`config.mk`:
```
export PLATFORM = asap7
export DESIGN_NAME = tnoc_vc_link_scheduler_flat
export DESIGN_NICKNAME = d
export VERILOG_FILES = /design/src/rtl/tnoc_vc_link_scheduler_if.sv /design/src/rtl/tnoc_vc_link_scheduler.sv /design/src/flat_wrapper.sv
export SDC_FILE = /design/constraint.sdc
export NUM_CORES = 1
export LEC_CHECK = 0
export BUFFER_PORTS_ARGS = -buffer_cell BUFx4_ASAP7_75t_R
export CAP_MARGIN = 5
export CORE_MARGIN = 0.5
export CORE_UTILIZATION = 25
export CORNER = TC
export CTS_BUF_LIST = BUFx2_ASAP7_75t_R BUFx4_ASAP7_75t_R BUFx8_ASAP7_75t_R
export DETAILED_ROUTE_END_ITERATION = 10
export PLACE_DENSITY = 0.4
export SLEW_MARGIN = 20
export SYNTH_ARGS = -nofsm -noshare
export SYNTH_HDL_FRONTEND = slang
export SYNTH_SLANG_ARGS = --single-unit
```
`constraint.sdc`:
```
# times in ps, capacitances in fF
create_clock -name clk -period 390 [get_ports clk]
set_clock_uncertainty 15 [all_clocks]
set_input_delay 78 -clock clk [delete_from_list [all_inputs] [get_ports clk]]
set_output_delay 78 -clock clk [all_outputs]
set_load 1 [all_outputs]
```
`src/rtl/tnoc_vc_link_scheduler_if.sv`:
```
// Link-side bundle of the VC scheduler: per-VC requests and credits in, grant and status out.
// The scheduler attaches through the slave modport; the VC source and downstream credit logic use master.
interface tnoc_vc_link_scheduler_if #(
    parameter int CHANNELS = 2
);
    localparam int LVW = (CHANNELS > 1) ? $clog2(CHANNELS) : 1;

    logic [CHANNELS-1:0] vc_request;
    logic [CHANNELS-1:0] vc_tail;
    logic [CHANNELS-1:0] credit_return;
    logic [CHANNELS-1:0] vc_grant;
    logic [CHANNELS-1:0] credit_available;
    logic                locked;
    logic [LVW-1:0]      locked_vc;
    logic                credit_error;

    modport master (
        output vc_request, vc_tail, credit_return,
        input  vc_grant, credit_available, locked, locked_vc, credit_error
    );

    modport slave (
        input  vc_request, vc_tail, credit_return,
        output vc_grant, credit_available, locked, locked_vc, credit_error
    );
endinterface

```
`src/rtl/tnoc_vc_link_scheduler.sv`:
```
// Credit-based wormhole scheduler for one fabric link, round-robin between packets of CHANNELS VCs.
// Zero-cycle grant from request; a VC with no credit is never granted, so backpressure is credit only.
module tnoc_vc_link_scheduler #(
    parameter int CHANNELS = 2,
    parameter int CREDITS  = 4
) (
    input  logic                         clk,
    input  logic                         rst,
    tnoc_vc_link_scheduler_if.slave      link
);
    localparam int CREDIT_WIDTH = $clog2(CREDITS + 1);
    localparam int LVW          = (CHANNELS > 1) ? $clog2(CHANNELS) : 1;

    typedef enum logic {
        S_IDLE,
        S_LOCKED
    } state_t;

    state_t                  state_q, state_d;
    logic [LVW-1:0]          ptr_q, ptr_d;
    logic [LVW-1:0]          locked_vc_q, locked_vc_d;
    logic                    credit_error_q, credit_error_d;
    logic [CREDIT_WIDTH-1:0] credit_q [CHANNELS];
    logic [CREDIT_WIDTH-1:0] credit_d [CHANNELS];

    logic [CHANNELS-1:0]     eligible;
    logic [CHANNELS-1:0]     grant;
    logic                    grant_vld;
    logic [LVW-1:0]          grant_idx;
    logic [LVW-1:0]          search_idx;
    int                      idx_int;

    // Arbitration: rotating priority search in IDLE, owner-only in LOCKED.
    always_comb begin
        eligible   = '0;
        grant      = '0;
        grant_vld  = 1'b0;
        grant_idx  = '0;
        search_idx = '0;
        idx_int    = 0;
        for (int i = 0; i < CHANNELS; i++) begin
            eligible[i] = link.vc_request[i] & (credit_q[i] != '0);
        end
        if (!rst) begin
            if (state_q == S_IDLE) begin
                for (int j = 0; j < CHANNELS; j++) begin
                    idx_int = int'(ptr_q) + j;
                    if (idx_int >= CHANNELS) begin
                        idx_int = idx_int - CHANNELS;
                    end
                    search_idx = LVW'(idx_int);
                    if (!grant_vld && eligible[search_idx]) begin
                        grant_vld = 1'b1;
                        grant_idx = search_idx;
                    end
                end
            end else begin
                grant_vld = eligible[locked_vc_q];
                grant_idx = locked_vc_q;
            end
            if (grant_vld) begin
                grant[grant_idx] = 1'b1;
            end
        end
    end

    always_comb begin
        state_d        = state_q;
        ptr_d          = ptr_q;
        locked_vc_d    = locked_vc_q;
        credit_error_d = credit_error_q;
        if (grant_vld) begin
            if (link.vc_tail[grant_idx]) begin
                state_d     = S_IDLE;
                locked_vc_d = '0;
                if (int'(grant_idx) + 1 >= CHANNELS) begin
                    ptr_d = '0;
                end else begin
                    ptr_d = LVW'(int'(grant_idx) + 1);
                end
            end else begin
                state_d     = S_LOCKED;
                locked_vc_d = grant_idx;
            end
        end
        // A simultaneous grant and return cancel out, so that case cannot overflow.
        for (int i = 0; i < CHANNELS; i++) begin
            credit_d[i] = credit_q[i];
            if (grant[i] && !link.credit_return[i]) begin
                credit_d[i] = credit_q[i] - CREDIT_WIDTH'(1);
            end else if (link.credit_return[i] && !grant[i]) begin
                if (credit_q[i] == CREDIT_WIDTH'(CREDITS)) begin
                    credit_error_d = 1'b1;
                end else begin
                    credit_d[i] = credit_q[i] + CREDIT_WIDTH'(1);
                end
            end
        end
    end

    always_ff @(posedge clk) begin
        if (rst) begin
            state_q        <= S_IDLE;
            ptr_q          <= '0;
            locked_vc_q    <= '0;
            credit_error_q <= 1'b0;
            for (int i = 0; i < CHANNELS; i++) begin
                credit_q[i] <= CREDIT_WIDTH'(CREDITS);
            end
        end else begin
            state_q        <= state_d;
            ptr_q          <= ptr_d;
            locked_vc_q    <= locked_vc_d;
            credit_error_q <= credit_error_d;
            for (int i = 0; i < CHANNELS; i++) begin
                credit_q[i] <= credit_d[i];
            end
        end
    end

    always_comb begin
        link.credit_available = '0;
        for (int i = 0; i < CHANNELS; i++) begin
            link.credit_available[i] = (credit_q[i] != '0);
        end
    end

    assign link.vc_grant     = grant;
    assign link.locked       = (state_q == S_LOCKED);
    assign link.locked_vc    = locked_vc_q;
    assign link.credit_error = credit_error_q;

endmodule

```
`src/flat_wrapper.sv`:
```
// flat-port wrapper written by rule: the top's interface ports become plain ports
module tnoc_vc_link_scheduler_flat 
#(
    parameter int CHANNELS = 2,
    parameter int CREDITS  = 4
)
  (clk, rst, link_vc_request, link_vc_tail, link_credit_return, link_vc_grant, link_credit_available, link_locked, link_locked_vc, link_credit_error);
  tnoc_vc_link_scheduler_if #(.CHANNELS(CHANNELS)) link_i ();
  input  logic clk;
  input  logic rst;
  input wire logic [$bits(link_i.vc_request)-1:0] link_vc_request;
  input wire logic [$bits(link_i.vc_tail)-1:0] link_vc_tail;
  input wire logic [$bits(link_i.credit_return)-1:0] link_credit_return;
  output wire logic [$bits(link_i.vc_grant)-1:0] link_vc_grant;
  output wire logic [$bits(link_i.credit_available)-1:0] link_credit_available;
  output wire logic [$bits(link_i.locked)-1:0] link_locked;
  output wire logic [$bits(link_i.locked_vc)-1:0] link_locked_vc;
  output wire logic [$bits(link_i.credit_error)-1:0] link_credit_error;
  assign link_i.vc_request = link_vc_request;
  assign link_i.vc_tail = link_vc_tail;
  assign link_i.credit_return = link_credit_return;
  assign link_vc_grant = link_i.vc_grant;
  assign link_credit_available = link_i.credit_available;
  assign link_locked = link_i.locked;
  assign link_locked_vc = link_i.locked_vc;
  assign link_credit_error = link_i.credit_error;
  tnoc_vc_link_scheduler #(.CHANNELS(CHANNELS), .CREDITS(CREDITS)) u_core (.clk(clk), .rst(rst), .link(link_i));
endmodule
```
* Word level (Yosys, flattened, before mapping)
Memory sizes are Yosys's and may differ from the RTL's.
Cells that the tools add are included.
W data, S select, Z words.
** Word-level totals
- Register bits after elaboration :: 4
- Bits in latches :: 0
- Memory bits (writable) :: 6
- Bits in read-only memories :: 0
- Input port bits :: 8
- Output and inout bits :: 7
- Word-level logic and storage cells :: 92
- Memories :: 1
** Operators by class
- $add $sub $neg :: 8
- Multiply operators :: 0
- Divide/modulo/power cells :: 0
- Magnitude comparators :: 9
- Equal/unequal tests :: 2
- Shifts and indexed selects :: 0
- Multiplexer cells :: 50
- Bitwise gates (word level) :: 4
- Reduce and logical (&&, ||, !) cells :: 14
** Memory list
- u_core.credit_q :: words 2, bits a word 3, rd ports 2, clocked after Yosys merged registers in 0, write ports 2, line tnoc_vc_link_scheduler.sv:23 : logic [CREDIT_WIDTH-1:0] credit_q [CHANNELS];
** Operators with widths (number)
- $mux W1 :: 39
- $ge A32 B3 Y1 const B :: 1
- $mux W3 :: 8
- $lt A1 B2 Y1 const B :: 5
- $add A3 B1 Y3 const B :: 2
- $eq A3 B3 Y1 const B :: 2
- $logic_and A1 B1 Y1 :: 6
- $reduce_bool A3 Y1 :: 2
- $sub A3 B1 Y3 const B :: 2
- $logic_not A1 Y1 :: 5
- $add A1 B1 Y2 const B :: 2
- $mux W2 :: 2
- $and A1 B1 Y1 :: 2
- $ge A1 B2 Y1 const B :: 1
- $ge A2 B2 Y1 const B :: 1
- $or A1 B1 Y1 :: 2
- $reduce_and A2 Y1 :: 1
- $sub A1 B1 Y1 const B :: 2
- $demux W1 S1 :: 1
- $ge A1 B1 Y1 const B :: 1

* Longest topological paths before layout
Gate-level depths: netlist of run 1.
- Depth in word-level cells :: 27
- Depth in mapped cells :: 7
- Gate-level depth less buffers :: 6

* Worst setup path after synthesis of run 1
OpenSTA, ideal clock, no wires.
- Kind :: reg2reg
- Start :: memory u_core.credit_q[0][3] (netlist bit)
- End :: memory u_core.credit_q[0][2] (netlist bit)
- Setup time :: 6.8 ps
- Data arrival time :: 265.0 ps
- Data required time :: 368.2 ps
- Path slack :: 103.2 ps
- Cell stages (with the launch flop) :: 8
- Path buffers :: 1
- Clock period less this slack :: 286.8 ps
- Cells stage by stage :: DFFHQNx1 BUFx6f AND2x4 AO221x2 OAI21x1 INVx4 OR5x1 OA211x2
** RTL lines (line)
- start: declaration :: tnoc_vc_link_scheduler.sv:23

==> metrics, run 1 <==
status finished clean; Setup Viol. Count Final 0; RSZ-0062 raised after global routing no; total CTS buffers 3; clock share of power 0.182; Synth top cells by count DFFHQNx1 (10), INVx1 (10), NAND2x1 (8), OR3x1 (7), AO21x1 (6); Vias/cell 5.66; HP Class input pin to register; syn_area_per_cell 0.121 sq um; syn nets 97; CP startpoint kind register; GPL Wtd Cong 0.480; setup slack after layout 19.3 ps; Worst-path clk slew 21 ps; clk root buf BUFx2; DR pass1 iterations 3; Ports 15; GRT Resource Usage Total 0.0525; post-synthesis simple-gate area fraction 0.346; WL M2 93 um; hold_buf cts 0; Crit. End Element output port; grt M3 use 0.107; Setup WS pre-CTS 55.2 ps; worst path required time 297 ps; Leakage Power 11.2 nW; Syn-to-layout area delta 27.8%; routed wire length 225 um; CTS tree built; Warnings, synthesis 1; Crit Path Class register to output port; Die Area 57.3 sq um; # nets final 116; Max Cap Viol 0; Routed Antenna Nets 0; Post-Syn Area 10.8 sq um; Post-CTS Setup Inserts 0; P_sw 0.0364 mW; Final Cycle Share 0.951; layout cell share with drive strength beyond 1 0.368; maximum level of the CTS H-tree 1; Synth top area share 0.270; Post-Syn Instances 89; PostCTS Resize Cnt 0; Ant. Diodes 0; worst skew pair latency 40 ps; cell row count 24; max-slew violations 0; setup total negative slack 0 ps; worst vdd ir 0.00121 V; FF+latch count, synth 10; clock buffer depth 2; pin count of the biggest net entering global routing 16; sequential area share after synthesis 0.270; worst slew pin tran 59.0 ps; Global Route M2 Usage 0.110; number of DRC markers in iteration 0 10; Max Clock Freq 2700 MHz; aggregate global routing overflow 0; synth unique cells 30; IO Port Bufs 14; top post-synthesis cells by area DFFHQNx1 (27%), NAND2x1 (6.5%), OR3x1 (5.7%); Power Density 7390 nW/um^2; Rel. slew slack 0.815; synthesized-area fraction occupied by adder cells 0; vias in the first global route 865; compound-cell area share of the yosys netlist 0.309; CTS sink cnt 10; Initial Util 0.257; Avg WL per Cell 1.46 um; Crit Path Max Fanout 8; final hold vios 0; M3 Routed Length 111 um; GRT busiest layer M2; die height 7.57 um; M4 Wirelength 13 um; Post-synth top flop DFFHQNx1; leading area contributor after synthesis DFFHQNx1; vias 871; first-pass GRT wire length 367 um; ys async rst share 0; main combinational cell family by area after synthesis simple AND/OR/NAND/NOR gates; drt drc 0; Core Region 42.0 sq um; Final min period 371 ps; switch share 0.357; Comb pwr share 0.388; dpl hpwl 172 um; XOR/XNOR Fraction of Synth Area 0; Seq pwr share 0.429; die width 7.57 um; Crit path arrival time 278 ps; internal power 0.0655 mW; M4 usage 0.0211
routing by layer:
metal,share of wire,vias up
M7,0,-
M6,0,0
M5,0.031,0
M4,0.058,10
M3,0.49,33
M2,0.41,471
M1,-,357
registers in the layout, summed over array words and instances (netlist names):
register,flops
u_core.credit_q,6
u_core.link.credit_error,1
u_core.link.locked,1
u_core.link.locked_vc,1
u_core.ptr_q,1
worst max-delay path, stage by stage (launching register included):
cell and delay (ps):
DFFHQNx1 74, AND2x4 32, AO221x2 43, OAI21x1 34, INVx4 21, BUFx4 31
power by group through the flow:
stage / sequential [mW] / clock (mW) / combinational [mW]
floorplan: 0.0439 / 0 / 0.0308
global placement: 0.0449 / 0 / 0.0399
detailed placement: 0.0449 / 0 / 0.0397
CTS: 0.0438 / 0.0193 / 0.0398
global route: 0.0441 / 0.0201 / 0.0416
finish: 0.0437 / 0.0186 / 0.0396
per-stage QoR:
step	power (mW)	instances	util	hold WS (ps)	cell area [sq um]
final	0.102	154	0.328	38.3	13.8
after global routing	0.106	154	0.328	35.9	13.8
after CTS	0.103	154	0.328	36.9	13.8
after detailed placement	0.0846	151	0.323	56.5	13.6
after global placement	0.0848	151	0.323	55.6	13.6
after floorplan	0.0747	89	-	51.4	10.8
cell families after synthesis:
logic type             Yosys count
DFF                             10
buffers and inverters           14
and+or+nand+nor                 38
AOI/OAI and AO/OA               27
cell type report:
cell class / instances / area [sq um]
fill: 210 / 28.2
multi-input combinational: 65 / 7.07
sequential: 10 / 2.92
timing repair buffer: 16 / 1.60
inverter: 12 / 0.583
clock buffer: 3 / 0.219
tap: 48 / 1.40
path summary, 6_finish.rpt:
kind,from,end,slack [ps],depth (start not counted)
worst max register to register,u_core.credit_q[0][4],u_core.credit_q[0][2],79,6
worst min register to register,u_core.link.credit_error,u_core.link.credit_error,55,2
worst max-delay path,u_core.credit_q[0][4],link_vc_grant[0],19,5
worst min-delay path,link_vc_tail[0],u_core.link.locked,38,2
layout by cell type, fill, tap and decap left out, types with 3 or more instances in the layout:
cell type and n:
BUFx4 14, INVx1 10, DFFHQNx1 10, NAND2x1 8, OR3x1 7, AO21x1 6
OA21x2 4, OA211x2 4, AND2x2 4, NOR2x1 4, NAND3x1 3, OAI21x1 3
OR4x1 3, BUFx2 3
Power figures use the tool's default switching activity.
==> run 2, diff against run 1 <==
==> constraint.sdc (replaced) <==
# times in ps, capacitances in fF
create_clock -name clk -period 360 [get_ports clk]
set_clock_uncertainty 15 [all_clocks]
set_input_delay 72 -clock clk [delete_from_list [all_inputs] [get_ports clk]]
set_output_delay 72 -clock clk [all_outputs]
set_load 1 [all_outputs]
==> run 2 against run 1 <==
Total power up 12%. Sequential power grew 9.2%. First-iteration DRC count increased by 30%. Critical path depth is the same.
==> metrics, run 2 (same netlist as run 1, synthesis figures left out) <==
setup total negative slack 0 ps (unchanged); Syn-to-layout area delta 31.8%; Setup Viol. Count Final 0 (unchanged); maximum level of the CTS H-tree 1 (unchanged); highest cell delay on the worst timing path 77 ps (+3 ps); worst path required time 273 ps (-24 ps); RSZ-0062 raised after global routing no; first-pass GRT wire length 379 um (+3.3%); most frequent cells in the layout BUFx4 (14), INVx1 (10), NAND2x1 (8), DFFHQNx1 (8), OR3x1 (7); Core Region 42.0 sq um (unchanged); Routed Antenna Nets 0 (unchanged); status finished clean; vias in the first global route 902 (+4.3%); die width 7.57 um (unchanged); worst vdd ir 0.00125 V (+2.6%); Crit Path Class register to output port; pin count of the biggest net entering global routing 16 (unchanged); aggregate global routing overflow 0 (unchanged); total CTS buffers 3 (unchanged); dpl hpwl 171 um (-0.81%); # nets final 119 (+2.6%); layout cell share with drive strength beyond 1 0.413 (+0.0449); most common cell after layout, fill and taps aside BUFx4; Max Cap Viol 0 (unchanged); Final Cell Area 14.2 sq um (+3.1%); Top reg by flops u_core.credit_q; Power Density 8020 nW/um^2 (+8.5%); CP startpoint kind register; Leakage Power 11.9 nW (+6.3%); setup slack after layout 14.0 ps (-5.22 ps); IO Port Bufs 14 (unchanged); GPL Wtd Cong 0.481 (+0.35%); vias 880 (+1.0%); worst skew pair latency 40 ps (about the same); routed wire length 216 um (-4.0%); Die Area 57.3 sq um (unchanged); Crit. End Element output port; CTS sink cnt 10 (unchanged); Layout fillers 229 (+9.0%); Cell Chain, Critical Path NAND3x2 > AND3x1 > OAI21x1 > INVx4 > BUFx4; max reg flops 6 (unchanged); drt drc 0 (unchanged); CTS tree built; Initial Util 0.257 (unchanged); clk root buf BUFx2; die height 7.57 um (unchanged); DR pass1 iterations 2 (-1); clock buffer depth 2 (unchanged); Final min period 346 ps; slowest CP cell DFFHQNx2; max-slew violations 0 (unchanged); GRT Resource Usage Total 0.0521 (-0.000382); final hold vios 0 (unchanged); number of DRC markers in iteration 0 13 (+3); Placed Area 13.6 sq um (unchanged); Ant. Diodes 0 (unchanged); placed cell count 151 (unchanged); Vias/cell 5.61 (-0.90%); Crit Path Max Fanout 8 (unchanged); hold_buf cts 0 (unchanged); Layout Cells excl Fill 157 (+1.9%); Rel. slew slack 0.831 (+0.0155); Setup WS pre-CTS 40.9 ps (-14.3 ps); cell row count 24 (unchanged); Max Clock Freq 2890 MHz; Ports 15 (unchanged); Final Cycle Share 0.961; Crit path arrival time 259 ps (-19 ps); Worst-path clk slew 19 ps (-2 ps); Final Util 0.339 (+0.0101); Avg WL per Cell 1.38 um (-5.8%); worst slew pin tran 54.1 ps (-4.95 ps); HP Class input pin to register
==> run 2: cell types whose count changed in the layout (fill, tap and decap cells not counted), sizes merged <==
| cell | delta |
|---|---|
| BUF | +3 |
==> run 2: timing repair <==
action,in CTS,in global routing
pin swaps,1,0
endpoints found under the setup margin,1,1
setup buffers,1,2
resized for setup,0,3
==> run 2: path summary, 6_finish.rpt <==
path	cells after the start	from	slack (ps)	end
min reg2reg	2	u_core.link.credit_error	55	u_core.link.credit_error
max	5	u_core.credit_q[0][1]	14	link_vc_grant[0]
min	2	link_vc_tail[0]	33	u_core.link.locked
max reg2reg	6	u_core.credit_q[0][4]	73	u_core.credit_q[0][2]
==> run 2: worst max-delay path: cells and delay by family, from the launching register on <==
| kind | cells | cell delay (ps) |
|---|---|---|
| AO/OA/AOI/OAI | 1 | 26 |
| buffers and inverters | 2 | 49 |
| flip-flops | 1 | 77 |
| AND/OR/NAND/NOR | 2 | 66 |
==> run 2: layout make-up <==
cell class	count	area, sq um	area share
Multi-Input combinational cell	65	7.20	0.507
Sequential cell	10	2.95	0.207
Timing Repair Buffer	19	1.87	0.131
Tap cell	48	1.40	0.0985
Inverter	12	0.583	0.0410
Clock buffer	3	0.219	0.0154
==> run 2: power breakdown <==
group          internal (mW)  switching (mW)  leakage, nW  total, mW
Sequential            0.0408         0.00690         2.34     0.0477
Combinational         0.0241          0.0222         9.41     0.0464
Clock                0.00860          0.0113        0.205     0.0199
Total                 0.0735          0.0405         11.9      0.114
==> run 2: per-stage QoR <==
stage          power [mW]  hold slack, ps
2_1_floorplan      0.0809            51.4
3_3_place_gp       0.0921            57.7
3_5_place_dp       0.0916            55.4
4_1_cts             0.112            31.4
5_1_grt             0.119            29.9
6_report            0.114            32.9
==> run 2: per-layer routing <==
layer / global-route usage / wire [um] / up-vias
M7: 0 / 0 / -
M6: 0 / 0 / 0
M5: 0.0183 / 7 / 0
M4: 0.0160 / 10 / 10
M3: 0.107 / 109 / 30
M2: 0.111 / 89 / 478
M1: - / - / 362
==> run 3, diff against run 2 <==
--- a/config.mk
+++ b/config.mk
@@ -7,6 +7,7 @@
 export LEC_CHECK = 0
 export BUFFER_PORTS_ARGS = -buffer_cell BUFx4_ASAP7_75t_R
 export CAP_MARGIN = 5
+export CORE_ASPECT_RATIO = 2
 export CORE_MARGIN = 0.5
 export CORE_UTILIZATION = 25
 export CORNER = TC
==> run 3 against run 2 <==
Design area is 3.7% higher. Sequential share of layout area is 0.84 points lower. Sequential cell count stayed put. Core utilization is 1.1 points higher. Largest power group unchanged.
==> metrics, run 3 (same netlist as run 1, synthesis figures left out) <==
Final Cell Area 14.7 sq um (+3.7%); GPL Wtd Cong 0.514 (+6.7%); Top reg by flops u_core.credit_q; maximum level of the CTS H-tree 1 (unchanged); worst reg-to-reg path cell count 6 (unchanged); GRT Resource Usage Total 0.0501 (-0.00203); Avg WL per Cell 1.21 um (-12%); Syn-to-layout area delta 36.6%; Power Density 8230 nW/um^2 (+2.6%); aggregate global routing overflow 0 (unchanged); Crit Path Class register to output port; most frequent cells in the layout BUFx4 (14), INVx1 (10), DFFHQNx1 (9), NAND2x1 (8), OR3x1 (7); drt drc 0 (unchanged); Rel. slew slack 0.826 (-0.00525); placed cell count 171 (+13%); Global Route M2 Usage 0.114 (+0.00333); first-pass GRT wire length 367 um (-3.2%); grt M3 use 0.0968 (-0.0100); number of DRC markers in iteration 0 14 (+1); pin count of the biggest net entering global routing 16 (unchanged); HP Class input pin to register; Final Cycle Share 0.967 (+0.00562); slowest CP cell DFFHQNx1; Crit Path Max Fanout 6 (-2); Cell Chain, Critical Path NAND3x1 > BUFx3 > AND2x2 > OR3x1 > INVx1 > BUFx4; Max Cap Viol 0 (unchanged); Ports 15 (unchanged); M4 usage 0.0175 (+0.00148); vias 855 (-2.8%); max-slew violations 0 (unchanged); routed wire length 215 um (-0.46%); worst path required time 273 ps (about the same); Setup Viol. Count Final 0 (unchanged); worst setup path endpoint link_vc_grant[1]; flop-to-flop setup slack 72 ps (about the same); most common cell after layout, fill and taps aside BUFx4; Core Region 42.1 sq um (+0.35%); Max Clock Freq 2870 MHz (-0.58%); CTS sink cnt 10 (unchanged); dpl hpwl 168 um (-1.5%); CP startpoint kind register; die height 10.3 um (+36%); clk root buf BUFx2; Ant. Diodes 0 (unchanged); GRT busiest layer M2; DR pass1 iterations 2 (unchanged); final hold vios 0 (unchanged); worst skew pair latency 40 ps (about the same); total CTS buffers 3 (unchanged); Setup crit start u_core.credit_q[0][1]; clock buffer depth 2 (unchanged); Initial Util 0.256 (-0.000890); Crit. End Element output port; Crit path arrival time 261 ps (+2 ps); Leakage Power 11.9 nW (-0.53%); die width 5.65 um (-25%); setup total negative slack 0 ps (unchanged); RSZ-0062 raised after global routing no; Placed Area 14.2 sq um (+4.3%); Layout fillers 234 (+2.2%); vias in the first global route 865 (-4.1%); # nets final 118 (-0.84%); Die Area 58.1 sq um (+1.4%); Routed Antenna Nets 0 (unchanged); Final min period 348 ps (+2.02 ps); worst vdd ir 0.00165 V (+32%); IO Port Bufs 14 (unchanged); Worst-path clk slew 22 ps (+3 ps); reg2reg start u_core.credit_q[0][4]; max reg flops 6 (unchanged); cell row count 34 (+42%); RR Endpoint u_core.credit_q[0][2]; worst slew pin tran 55.8 ps (+1.68 ps); Layout Cells excl Fill 177 (+13%); CTS tree built; status finished clean; highest cell delay on the worst timing path 73 ps (-4 ps); layout cell share with drive strength beyond 1 0.394 (-0.0183); Vias/cell 4.83 (-14%)
run 3: changes by cell type in the layout (fill, tap and decap cells not counted):
cell      change
BUFx3         -1
BUFx8         +1
DFFHQNx2      -1
DFFHQNx1      +1
NAND3x2       -1
NAND3x1       +1
run 3: per-stage QoR:
step | hold slack (ps) | total power, mW | setup WS, ps | utilization
detailed placement | 56.8 | 0.0916 | 38.5 | 0.336
CTS | 30.5 | 0.122 | 0.693 | 0.348
floorplan | 51.4 | 0.0809 | 73.2 | -
global placement | 57.5 | 0.0918 | 41.6 | 0.336
global route | 28.5 | 0.126 | 1.26 | 0.350
finish | 31.7 | 0.121 | 12.0 | 0.350
run 3: layout make-up:
type | instances | area, sq um | share of cell area
sequential | 10 | 2.93 | 0.199
multi-input combinational | 65 | 7.07 | 0.480
clock buffer | 4 | 0.394 | 0.0267
tap | 68 | 1.98 | 0.135
timing repair buffer | 18 | 1.78 | 0.121
inverter | 12 | 0.583 | 0.0396
run 3: what timing repair did:
item / in CTS / in global routing
pin swaps: 1 / 1
setup buffers: 1 / 1
hold buffers: 0 / 0
resized for setup: 1 / 0
setup endpoints to repair: 1 / 1
run 3: worst max-delay path: cells and delay by family (launching register included):
| family | cells | cell delay (ps) |
|---|---|---|
| simple gates | 3 | 85 |
| buf+inv | 3 | 62 |
| flops | 1 | 73 |
run 3: metal layers:
layer,part of all wire,wire length (um)
M7,0,0
M2,0.40,87
M4,0.070,15
M5,0.019,4
M6,0,0
M3,0.50,108
run 3: worst min path at each step:
| stage | from | to | slack [ps] | cells after the start |
|---|---|---|---|---|
| 2_1_floorplan | u_core.link.credit_error | u_core.link.credit_error | 51 | 2 |
| 3_3_place_gp | u_core.link.credit_error | u_core.link.credit_error | 57 | 2 |
| 3_5_place_dp | u_core.link.credit_error | u_core.link.credit_error | 57 | 2 |
| 4_1_cts | link_vc_tail[0] | u_core.link.locked | 30 | 2 |
| 5_1_grt | link_vc_tail[0] | u_core.link.locked | 28 | 2 |
| 6_report | link_vc_tail[0] | u_core.link.locked | 32 | 2 |
run 3: power by group:
part | switching [mW] | total [mW] | internal (mW)
clock network | 0.0118 | 0.0296 | 0.0178
logic | 0.0219 | 0.0450 | 0.0231
registers | 0.00623 | 0.0467 | 0.0404
total | 0.0400 | 0.121 | 0.0813
